--- src/rtl/spike_rate_meter.sv ---
// Windowed spike-rate meter: counts spikes and tracks peak membrane potential
// over a programmable window, flags bursts and measures inter-spike intervals.
module spike_rate_meter #(
  parameter int CNT_W = 8,
  parameter int U_W   = 4
) (
  input  logic             clk,
  input  logic             rst_n,
  input  logic             ena,
  input  logic             spike,
  input  logic [U_W-1:0]   u_in,
  input  logic [2:0]       win_len,
  input  logic [CNT_W-1:0] burst_thr,
  output logic [CNT_W-1:0] rate,
  output logic             rate_valid,
  output logic [U_W-1:0]   peak_u,
  output logic             burst,
  output logic [CNT_W-1:0] isi,
  output logic             isi_valid
);

  localparam int WIN_W = 11;
  localparam logic [CNT_W-1:0] CNT_MAX = '1;
  localparam logic [CNT_W-1:0] CNT_ONE = {{(CNT_W-1){1'b0}}, 1'b1};
  localparam logic [WIN_W-1:0] WIN_ONE = {{(WIN_W-1){1'b0}}, 1'b1};

  typedef enum logic {IDLE, COUNT} state_t;

  state_t           state;
  logic [2:0]       wl_reg;
  logic [WIN_W-1:0] win_cnt;
  logic [CNT_W-1:0] spike_cnt;
  logic [CNT_W-1:0] isi_cnt;
  logic [U_W-1:0]   peak_acc;
  logic             seen_spike;

  logic [2:0]       wl_eff;
  logic [11:0]      win_last;
  logic             win_at_last;
  logic [CNT_W-1:0] spike_cnt_next;
  logic [CNT_W-1:0] isi_cnt_next;
  logic [U_W-1:0]   peak_next;

  // The first enabled edge out of IDLE is already window cycle 0, so it
  // must use win_len directly rather than the not-yet-latched copy.
  always_comb begin
    wl_eff         = (state == IDLE) ? win_len : wl_reg;
    win_last       = (12'd16 << wl_eff) - 12'd1;
    win_at_last    = ({1'b0, win_cnt} == win_last);
    spike_cnt_next = (spike && (spike_cnt != CNT_MAX)) ? spike_cnt + CNT_ONE : spike_cnt;
    isi_cnt_next   = (isi_cnt != CNT_MAX) ? isi_cnt + CNT_ONE : isi_cnt;
    peak_next      = (u_in > peak_acc) ? u_in : peak_acc;
  end

  always_ff @(posedge clk or negedge rst_n) begin
    if (!rst_n) begin
      state      <= IDLE;
      wl_reg     <= 3'd0;
      win_cnt    <= '0;
      spike_cnt  <= '0;
      isi_cnt    <= '0;
      peak_acc   <= '0;
      seen_spike <= 1'b0;
      rate       <= '0;
      rate_valid <= 1'b0;
      peak_u     <= '0;
      burst      <= 1'b0;
      isi        <= '0;
      isi_valid  <= 1'b0;
    end else begin
      rate_valid <= 1'b0;
      isi_valid  <= 1'b0;
      if (ena) begin
        state <= COUNT;
        if (state == IDLE) begin
          wl_reg <= win_len;
        end
        if (win_at_last) begin
          rate       <= spike_cnt_next;
          peak_u     <= peak_next;
          burst      <= (spike_cnt_next >= burst_thr);
          rate_valid <= 1'b1;
          spike_cnt  <= '0;
          peak_acc   <= '0;
          win_cnt    <= '0;
          wl_reg     <= win_len;
        end else begin
          spike_cnt  <= spike_cnt_next;
          peak_acc   <= peak_next;
          win_cnt    <= win_cnt + WIN_ONE;
        end
        // isi_cnt holds cycles since the last spike minus one.
        if (spike) begin
          isi_cnt    <= '0;
          seen_spike <= 1'b1;
          if (seen_spike) begin
            isi       <= isi_cnt_next;
            isi_valid <= 1'b1;
          end
        end else begin
          isi_cnt <= isi_cnt_next;
        end
      end else begin
        // Leaving COUNT discards any partial window.
        state      <= IDLE;
        win_cnt    <= '0;
        spike_cnt  <= '0;
        isi_cnt    <= '0;
        peak_acc   <= '0;
        seen_spike <= 1'b0;
      end
    end
  end

endmodule

--- config.mk ---
export PLATFORM = asap7
export DESIGN_NAME = spike_rate_meter
export DESIGN_NICKNAME = d
export VERILOG_FILES = /design/src/rtl/spike_rate_meter.sv
export SDC_FILE = /design/constraint.sdc
export NUM_CORES = 1
export LEC_CHECK = 0
export BUFFER_PORTS_ARGS = -buffer_cell BUFx2_ASAP7_75t_R
export CORE_MARGIN = 1
export CORE_UTILIZATION = 63
export CORNER = BC
export CTS_CLUSTER_DIAMETER = 30
export CTS_CLUSTER_SIZE = 14
export DETAILED_ROUTE_END_ITERATION = 16
export HOLD_SLACK_MARGIN = 6.0
export PLACE_DENSITY_LB_ADDON = 0.1
export SLEW_MARGIN = 20
export SYNTH_ARGS = -nofsm -noshare
export SYNTH_HDL_FRONTEND = slang
export SYNTH_SLANG_ARGS = --single-unit
--- constraint.sdc ---
# times in ps, capacitances in fF
create_clock -name clk -period 500 [get_ports clk]
set_clock_uncertainty 20 [all_clocks]
set_input_delay 0 -clock clk [delete_from_list [all_inputs] [get_ports clk]]
set_output_delay 0 -clock clk [all_outputs]
set_load 3 [all_outputs]
==> metrics.txt, run 1 <==
outcome=complete, but fails checks; failing checks=negative hold slack; Power Total=0.3414 mW; Synth Cell Area=45.97 sq um; first-pass GRT wire length=1415 microns; PwrDens=5886 mW/mm^2; layout cell share with drive strength beyond 1=0.4137; Synth-to-Final Area Change=26.16%; Cell variety after synth=37; number of H-tree levels=3; Max Clk Rate=2.865 GHz; pin slew with the least headroom to its limit=219.2 ps; critical path class=flop to flop; WP data arrival=361 ps; Slew Viols, Final=0; HPWL Detailed=555.1 microns; Worst-Skew Late Latency=45 ps; final hold slack=-3.158 ps; top-count cell post-synth=DFFASRHQNx1; worst vdd ir=0.001874 V; Yosys top cell area share=0.4865; port bufs=41; Syn Inst Count=322; Root Driver=BUFx2; largest net degree at the start of global routing=60; clock-pin transition on the worst setup and hold timing paths=22 ps; PostCTS Resize Cnt=0; core area=70.96 sq um; number of clock sinks=59; Top reg by flops=win_cnt; row count=31; Worst Path Max Fanout=8; vias in the first global route=3,140; Crit. End Element=flop; CP required=512 ps; DP Worst Slack=187.0 ps; Total Wirelength=844 microns; Initial Util=0.6478; synth top area cells=DFFASRHQNx1 (49%), AND2x2 (7.4%), AO21x1 (6.9%); Worst Setup Start Kind=flop; die area=111.1 sq um; RePlAce Congestion=0.5373; Period minus WS final=349.0 ps; maxcap violations=0; drt first pass iters=3; FF+latch count, synth=59; Setup WS post-layout=151.0 ps; async set-reset flop share out of synthesis=1.000; post-route ant nets=0; GRT Residual Overflow=0; fin crit share=0.6980; drt first-iter violations=124; synth warn=1; sequential fraction of the synthesis area=0.4865; most used flip-flop cell after synthesis=DFFASRHQNx1; TritonCTS buffer count=9; DR WL/cell=1.554 microns; max reg flops=11; Leak=29.54 nW; All-Layer GR Usage=0.09964; Hold Crit Class=input pin to asynchronous set/reset pin; antenna fix cells=0; synth cell count leaders=DFFASRHQNx1 (59), INVx1 (49), AND2x2 (39), AO21x1 (36), NAND2x1 (18); Setup TNS=0 ps; Final Setup Violations=0; CTS Buffer Depth=2; Hold Fails Final Rpt=10; post-synth top area cell=DFFASRHQNx1; Syn Area/Cell=0.1428 sq um; die height=10.54 microns; RSZ-0062 raised after global routing=false; Final nets=495; DRC errors left=0; Ports=42; Rel. slew slack=0.3150; DIE WIDTH=10.54 microns; Setup Buffers After CTS=0; Vias=3,414; TritonCTS clock tree=done; Vias/cell=6.287
==> area by class of cell <==
cell class              instances  area [sq um]
flip-flops and latches         59         22.37
multi-input cells             204         20.53
well taps                      62         1.808
fillers                       330         12.96
repair buffers                 93         6.780
clock inverters                 2        0.1750
inverters                      50         2.216
tie cells                      59         2.581
clock buffers                  14         1.545
==> cells in the final DEF, fill, tap and decap left out <==
master | synthesis | layout
AND2x2 | 39 | 39
AND2x4 | 2 | 2
AND3x1 | 13 | 13
AND4x1 | 1 | 1
AND5x1 | 1 | 1
AO21x1 | 36 | 36
AO22x1 | 1 | 1
AO31x2 | 1 | 1
AO32x1 | 2 | 2
AOI211x1 | 1 | 1
AOI21x1 | 5 | 5
AOI22x1 | 1 | 1
BUFx12 | 0 | 2
BUFx2 | 4 | 103
BUFx8 | 0 | 2
DFFASRHQNx1 | 59 | 59
INVx1 | 49 | 49
INVx3 | 1 | 1
INVx4 | 0 | 2
MAJx2 | 4 | 4
NAND2x1 | 18 | 18
NAND2x2 | 1 | 1
NAND3x1 | 2 | 2
NOR2x1 | 10 | 10
OA211x2 | 8 | 8
OA21x2 | 17 | 17
OA22x2 | 1 | 1
OAI21x1 | 7 | 7
OR2x2 | 5 | 5
OR3x1 | 12 | 12
OR4x1 | 2 | 2
OR4x2 | 4 | 4
OR5x1 | 1 | 1
TIEHIx1 | 1 | 59
XNOR2x1 | 1 | 1
XNOR2x2 | 2 | 2
XOR2x1 | 1 | 1
XOR2x2 | 5 | 5
==> path summary, 6_finish.rpt <==
path                               from     endpoint  slack [ps]  cells after the start
max                        spike_cnt[0]        burst         151                     12
min                               rst_n       isi[4]          -3                      4
max reg2reg                spike_cnt[0]        burst         151                     12
min reg2reg                   peak_u[3]    peak_u[3]          21                      1
max in group asynchronous         rst_n   win_cnt[9]         408                      4
min in group clk                u_in[2]  peak_acc[2]           8                      7
==> per-stage QoR <==
stage | util | std cells | cell area (sq um)
final | 0.8173 | 543 | 58.00
after global routing | 0.8173 | 543 | 58.00
after CTS | 0.8173 | 543 | 58.00
after detailed placement | 0.7397 | 475 | 52.49
after global placement | 0.7397 | 475 | 52.49
after floorplan | - | 380 | 48.51
==> layer usage <==
layer	GRT usage	up-vias	wire (microns)
M7	0	-	0
M6	0	0	0
M5	0.03533	0	28
M4	0.03140	34	86
M3	0.2072	221	446
M2	0.2132	1855	282
M1	-	1304	-
==> worst max-delay path: stages (launching register included) <==
cell and delay [ps]:
DFFASRHQNx1 63, OR5x1 47, OR4x2 43, AND2x4 21
XNOR2x1 14, OR4x1 27, AO21x1 17, BUFx2 13
OR3x1 18, BUFx2 14, AOI22x1 10, BUFx2 15
BUFx2 12
==> cells by family (layout without fill, tap and decap cells) <==
kind of cell | Yosys count | in the layout | synth area share
compound gates | 80 | 80 | 0.1801
xor+xnor | 9 | 9 | 0.03203
fa+ha+maj | 4 | 4 | 0.01142
buf+inv | 58 | 159 | 0.06597
flops | 59 | 59 | 0.4865
other cells | 1 | 59 | 0.0009515
simple gates | 111 | 111 | 0.2230
==> power by group <==
group	total [mW]	switching (mW)	internal, mW
Sequential	0.131	0.00788	0.123
Combinational	0.0701	0.0352	0.0349
Clock	0.140	0.0667	0.0735
Total	0.341	0.110	0.232
==> what timing repair did <==
item	4_1_cts	5_1_grt
hold endpoints to repair	102	0
endpoints found under the setup margin	0	0
hold buffers	52	0
Power figures use the tool's default switching activity.
==> run 2, diff against run 1 <==
--- a/config.mk
+++ b/config.mk
@@ -7,7 +7,7 @@
 export LEC_CHECK = 0
 export BUFFER_PORTS_ARGS = -buffer_cell BUFx2_ASAP7_75t_R
 export CORE_MARGIN = 1
-export CORE_UTILIZATION = 63
+export CORE_UTILIZATION = 53
 export CORNER = BC
 export CTS_CLUSTER_DIAMETER = 30
 export CTS_CLUSTER_SIZE = 14
==> constraint.sdc (replaced) <==
# times in ps, capacitances in fF
create_clock -name clk -period 310 [get_ports clk]
set_clock_uncertainty 20 [all_clocks]
set_input_delay 0 -clock clk [delete_from_list [all_inputs] [get_ports clk]]
set_output_delay 0 -clock clk [all_outputs]
set_load 3 [all_outputs]
==> run 2 against run 1 <==
Compared with the run above: the flow now finishes without violations; utilization fell by 12 points; non-clock buffer count rose by 9; largest power group unchanged; first-iteration DRC count fell by 22%; sequential cell count did not move; hold slack improved by 4.9 ps; global-route usage fell by 1.5 points; sequential power rose by 60%; critical path depth fell by 2; clock-buffer cell count did not move; sequential share of layout area fell by 0.61 points; combinational power rose by 67%.
==> metrics.txt, run 2 (synthesis results as in run 1) <==
outcome=finished clean; number of clock sinks=59; Hold Fails Final Rpt=0; Top reg by flops=win_cnt; final hold slack=1.784 ps; core area=84.77 sq um; Power Total=0.5527 mW; commonest non-fill, non-tap cell in the layout=BUFx2; crit path from=spike_cnt[2]; Layout fillers=483; layout cell share with drive strength beyond 1=0.4245; Worst Path Max Fanout=5; drt first pass iters=3; Vias=3,339; sequential cell area=22.37 sq um; Worst Setup Start Kind=flop; Worst-Skew Late Latency=44 ps; most used cell, CP=BUFx2; Total Wirelength=827 microns; slowest stage cell, crit path=DFFASRHQNx1; CP required=323 ps; port bufs=41; All-Layer GR Usage=0.08485; RePlAce Congestion=0.5192; maxcap violations=0; Leak=30.21 nW; Crit. End Element=flop; CTS Buffer Depth=2; pin slew with the least headroom to its limit=201.1 ps; DR WL/cell=1.482 microns; R2R setup slack=9 ps; DRC errors left=0; max reg flops=11; worst vdd ir=0.002900 V; post-route ant nets=0; critical path class=flop to flop; Slew Viols, Final=0; cells along the critical path=OR5x1, OR4x2, AND2x4, XNOR2x1, OR4x1, AO21x1, BUFx2, OR3x1, BUFx2, AOI22x1; TritonCTS buffer count=9; PwrDens=9379 mW/mm^2; TritonCTS clock tree=done; Setup TNS=0 ps; vias in the first global route=3,295; r2r startpoint=spike_cnt[2]; Period minus WS final=301.1 ps; fin crit share=0.9713; Rel. slew slack=0.3715; HPWL Detailed=564.6 microns; number of H-tree levels=3; Initial Util=0.5423; die height=11.31 microns; Max Clk Rate=3.321 GHz; GRT Residual Overflow=0; Vias/cell=5.984; antenna fix cells=0; first-pass GRT wire length=1408 microns; most frequent cells in the layout=BUFx2 (105), DFFASRHQNx1 (59), TIEHIx1 (59), INVx1 (49), AND2x2 (39); largest net degree at the start of global routing=60; Final Setup Violations=0; row count=34; RSZ-0062 raised after global routing=false; Synth-to-Final Area Change=28.19%; clock-pin transition on the worst setup and hold timing paths=23 ps; WP data arrival=314 ps; die area=128.0 sq um; Critical Path Max Stage Delay=54 ps; drt first-iter violations=97; DIE WIDTH=11.31 microns; Final nets=504; Hold Crit Class=input pin to asynchronous set/reset pin; Root Driver=BUFx2; Ports=42; area of the multi-input gates=20.53 sq um
==> run 2: cell types whose count changed in the layout (fill, tap and decap cells not counted), sizes merged <==
cell,before,now
BUF,107,116
==> run 2: layout make-up <==
type | instances | area share
tap | 68 | 0.03365
timing repair buffer | 102 | 0.1279
inverter | 50 | 0.03761
clock inverter | 2 | 0.002969
tie | 59 | 0.04379
multi-input combinational | 204 | 0.3483
clock buffer | 14 | 0.02622
sequential | 59 | 0.3795
==> run 2: worst paths after layout <==
check	end	depth (start not counted)
setup / recovery	burst	10
hold / removal	isi[5]	4
setup reg to reg	burst	10
hold reg to reg	burst	1
max in group asynchronous	rate[7]	4
min in group clk	burst	8
==> run 2: per-layer routing <==
layer	wire length (microns)	global-route usage	vias to the layer above
M7	0	0	-
M4	75	0.03020	24
M3	428	0.1789	157
M5	22	0.02298	0
M1	-	-	1322
M2	300	0.1836	1836
M6	0	0	0
==> run 2: critical path, delay by kind of cell (launching register included) <==
family | cells | cell delay (ps)
compound gates | 2 | 26
xor+xnor | 1 | 14
buf+inv | 2 | 27
flops | 1 | 54
simple gates | 5 | 148
==> run 2: what timing repair did <==
action,CTS,global route
endpoints found under the setup margin,0,1
hold buffers,54,0
gates resized for setup,0,0
hold endpoints to repair,109,0
setup buffers,0,2
==> run 2: where the power goes <==
group | total [mW] | leakage, nW | internal (mW) | switching [mW]
Combinational | 0.117 | 22.7 | 0.0586 | 0.0584
Clock | 0.226 | 1.33 | 0.119 | 0.108
Sequential | 0.209 | 6.24 | 0.199 | 0.0108
==> run 2: per-stage QoR <==
step | utilization | setup slack (ps) | cell area [sq um] | cells
after floorplan | - | 30.44 | 48.51 | 380
after global placement | 0.6264 | 20.09 | 53.10 | 486
after detailed placement | 0.6264 | 14.81 | 53.10 | 486
after CTS | 0.6932 | 7.049 | 58.76 | 556
after global routing | 0.6952 | 3.292 | 58.93 | 558
final | 0.6952 | 8.884 | 58.93 | 558
==> run 3, diff against run 2 <==
--- a/config.mk
+++ b/config.mk
@@ -7,13 +7,14 @@
 export LEC_CHECK = 0
 export BUFFER_PORTS_ARGS = -buffer_cell BUFx2_ASAP7_75t_R
 export CORE_MARGIN = 1
-export CORE_UTILIZATION = 53
+export CORE_UTILIZATION = 35
 export CORNER = BC
 export CTS_CLUSTER_DIAMETER = 30
 export CTS_CLUSTER_SIZE = 14
 export DETAILED_ROUTE_END_ITERATION = 16
 export HOLD_SLACK_MARGIN = 6.0
 export PLACE_DENSITY_LB_ADDON = 0.1
+export REMOVE_ABC_BUFFERS = 1
 export SLEW_MARGIN = 20
 export SYNTH_ARGS = -nofsm -noshare
 export SYNTH_HDL_FRONTEND = slang
==> run 3 against run 2 <==
Compared with the run above: global-route usage decreased by 2.2 points; register-to-register slack is essentially flat; clock power is 17% higher; clock-buffer cell count did not move; setup slack worse by 0.44 ps.
==> metrics.txt, run 3 (synthesis results as in run 1) <==
outcome=finished clean; post-route ant nets=0; All-Layer GR Usage=0.06262; max reg flops=11; PwrDens=9906 mW/mm^2; CP required=321 ps; vias in the first global route=3,274; cells along the critical path=OR5x1, OR4x2, AND2x4, XNOR2x1, OR4x1, AO21x1, BUFx2, OR3x1, BUFx2, AOI22x1; RePlAce Congestion=0.5144; number of H-tree levels=3; Initial Util=0.3558; WP data arrival=313 ps; Top reg by flops=win_cnt; most frequent cells in the layout=BUFx2 (99), DFFASRHQNx1 (59), TIEHIx1 (59), INVx1 (49), AND2x2 (39); DR WL/cell=1.490 microns; CTS Buffer Depth=2; antenna fix cells=0; row count=42; Ports=42; number of clock sinks=59; M3 WL post-DR=423 microns; maxcap violations=0; Vias/cell=5.674; clock-pin transition on the worst setup and hold timing paths=16 ps; DP Worst Slack=23.26 ps; most utilized layer in the global route result=M2; die area=181.2 sq um; Worst-Skew Late Latency=46 ps; grt M4 use=0.02685; port bufs=41; DRC errors left=0; drt first pass iters=3; first-pass GRT wire length=1444 microns; DIE WIDTH=13.46 microns; Leak=30.78 nW; core area=129.2 sq um; most used cell, CP=BUFx2; Period minus WS final=301.6 ps; Root Driver=BUFx4; RSZ-0062 raised after global routing=false; Crit. End Element=flop; Slew Viols, Final=0; Total Wirelength=860 microns; GRT Residual Overflow=0; Setup Buffers After CTS=0; commonest non-fill, non-tap cell in the layout=BUFx2; drt first-iter violations=64; area of the multi-input gates=20.53 sq um; Layout fillers=728; fin crit share=0.9728; Vias=3,274; M2 WL=347 microns; Hold Crit Class=input pin to flop; Critical Path Max Stage Delay=51 ps; Setup TNS=0 ps; layout cell share with drive strength beyond 1=0.4280; Max Clk Rate=3.316 GHz; Final nets=507; slowest stage cell, crit path=DFFASRHQNx1; routing usage on M3=0.1255; Final Setup Violations=0; worst vdd ir=0.002475 V; largest net degree at the start of global routing=60; PostCTS Resize Cnt=0; Hold Fails Final Rpt=0; HPWL Detailed=582 microns; sequential cell area=22.37 sq um; Setup WS post-layout=8.445 ps; pin slew with the least headroom to its limit=196.2 ps; M4 wire len=63 microns; Rel. slew slack=0.3869; Synth-to-Final Area Change=30.35%; die height=13.46 microns; grt M2 use=0.1312; Worst Path Max Fanout=5; TritonCTS buffer count=9; critical path class=flop to flop; Worst Setup Start Kind=flop; TritonCTS clock tree=done
## run 3: cell types whose count changed in the layout (fill, tap and decap cells not counted)
cell	previous run	this run
BUFx4	0	9
BUFx2	105	99
BUFx12	2	3
BUFx8	2	1
INVx3	1	2
INVx4	2	1
## run 3: worst paths after layout
check	startpoint	cells after the start	slack (ps)	endpoint
worst max-delay path	spike_cnt[2]	10	8	burst
worst min-delay path	ena	6	8	state
worst max register to register	spike_cnt[2]	10	8	burst
worst min register to register	burst	1	19	burst
max in group asynchronous	rst_n	4	225	burst
min in group asynchronous	rst_n	4	8	wl_reg[2]
## run 3: layout make-up
cell class / count / area share
well taps: 84 / 0.04088
clock inverters: 2 / 0.002676
inverters: 50 / 0.03698
tie cells: 59 / 0.04307
flip-flops and latches: 59 / 0.3732
repair buffers: 105 / 0.1294
clock buffers: 14 / 0.03114
multi-input cells: 204 / 0.3426
## run 3: critical path, delay by kind of cell, from the launching register on
family / cells / cell delay, ps
AO/OA/AOI/OAI: 2 / 25
buffers and inverters: 2 / 27
XOR/XNOR: 1 / 14
AND/OR/NAND/NOR: 5 / 148
flip-flops: 1 / 51
## run 3: timing repair
action / in CTS / in global routing
setup endpoints to repair: 0 / 0
endpoints found under the hold margin: 115 / 0
hold buffers: 57 / 0
## run 3: per-layer routing
layer / share of wire / vias up
M1: - / 1329
M2: 0.40 / 1805
M3: 0.49 / 110
M4: 0.073 / 30
M5: 0.030 / 0
M6: 0 / 0
M7: 0 / -
## run 3: power breakdown
group	switching [mW]	internal [mW]	total (mW)
sequential	0.0110	0.200	0.211
clock	0.109	0.156	0.265
combinational	0.0584	0.0597	0.118
total	0.178	0.415	0.594
## run 3: through the flow
| step | std cells | utilization | cell area, sq um | hold WS [ps] | power, mW |
|---|---|---|---|---|---|
| floorplan | 372 | - | 47.69 | -36.90 | 0.2862 |
| global placement | 504 | 0.4159 | 53.74 | -2.546 | 0.3159 |
| detailed placement | 504 | 0.4159 | 53.74 | -2.817 | 0.3165 |
| CTS | 577 | 0.4638 | 59.92 | 6.442 | 0.5994 |
| global route | 577 | 0.4638 | 59.92 | 6.545 | 0.6163 |
| finish | 577 | 0.4638 | 59.92 | 7.690 | 0.5936 |
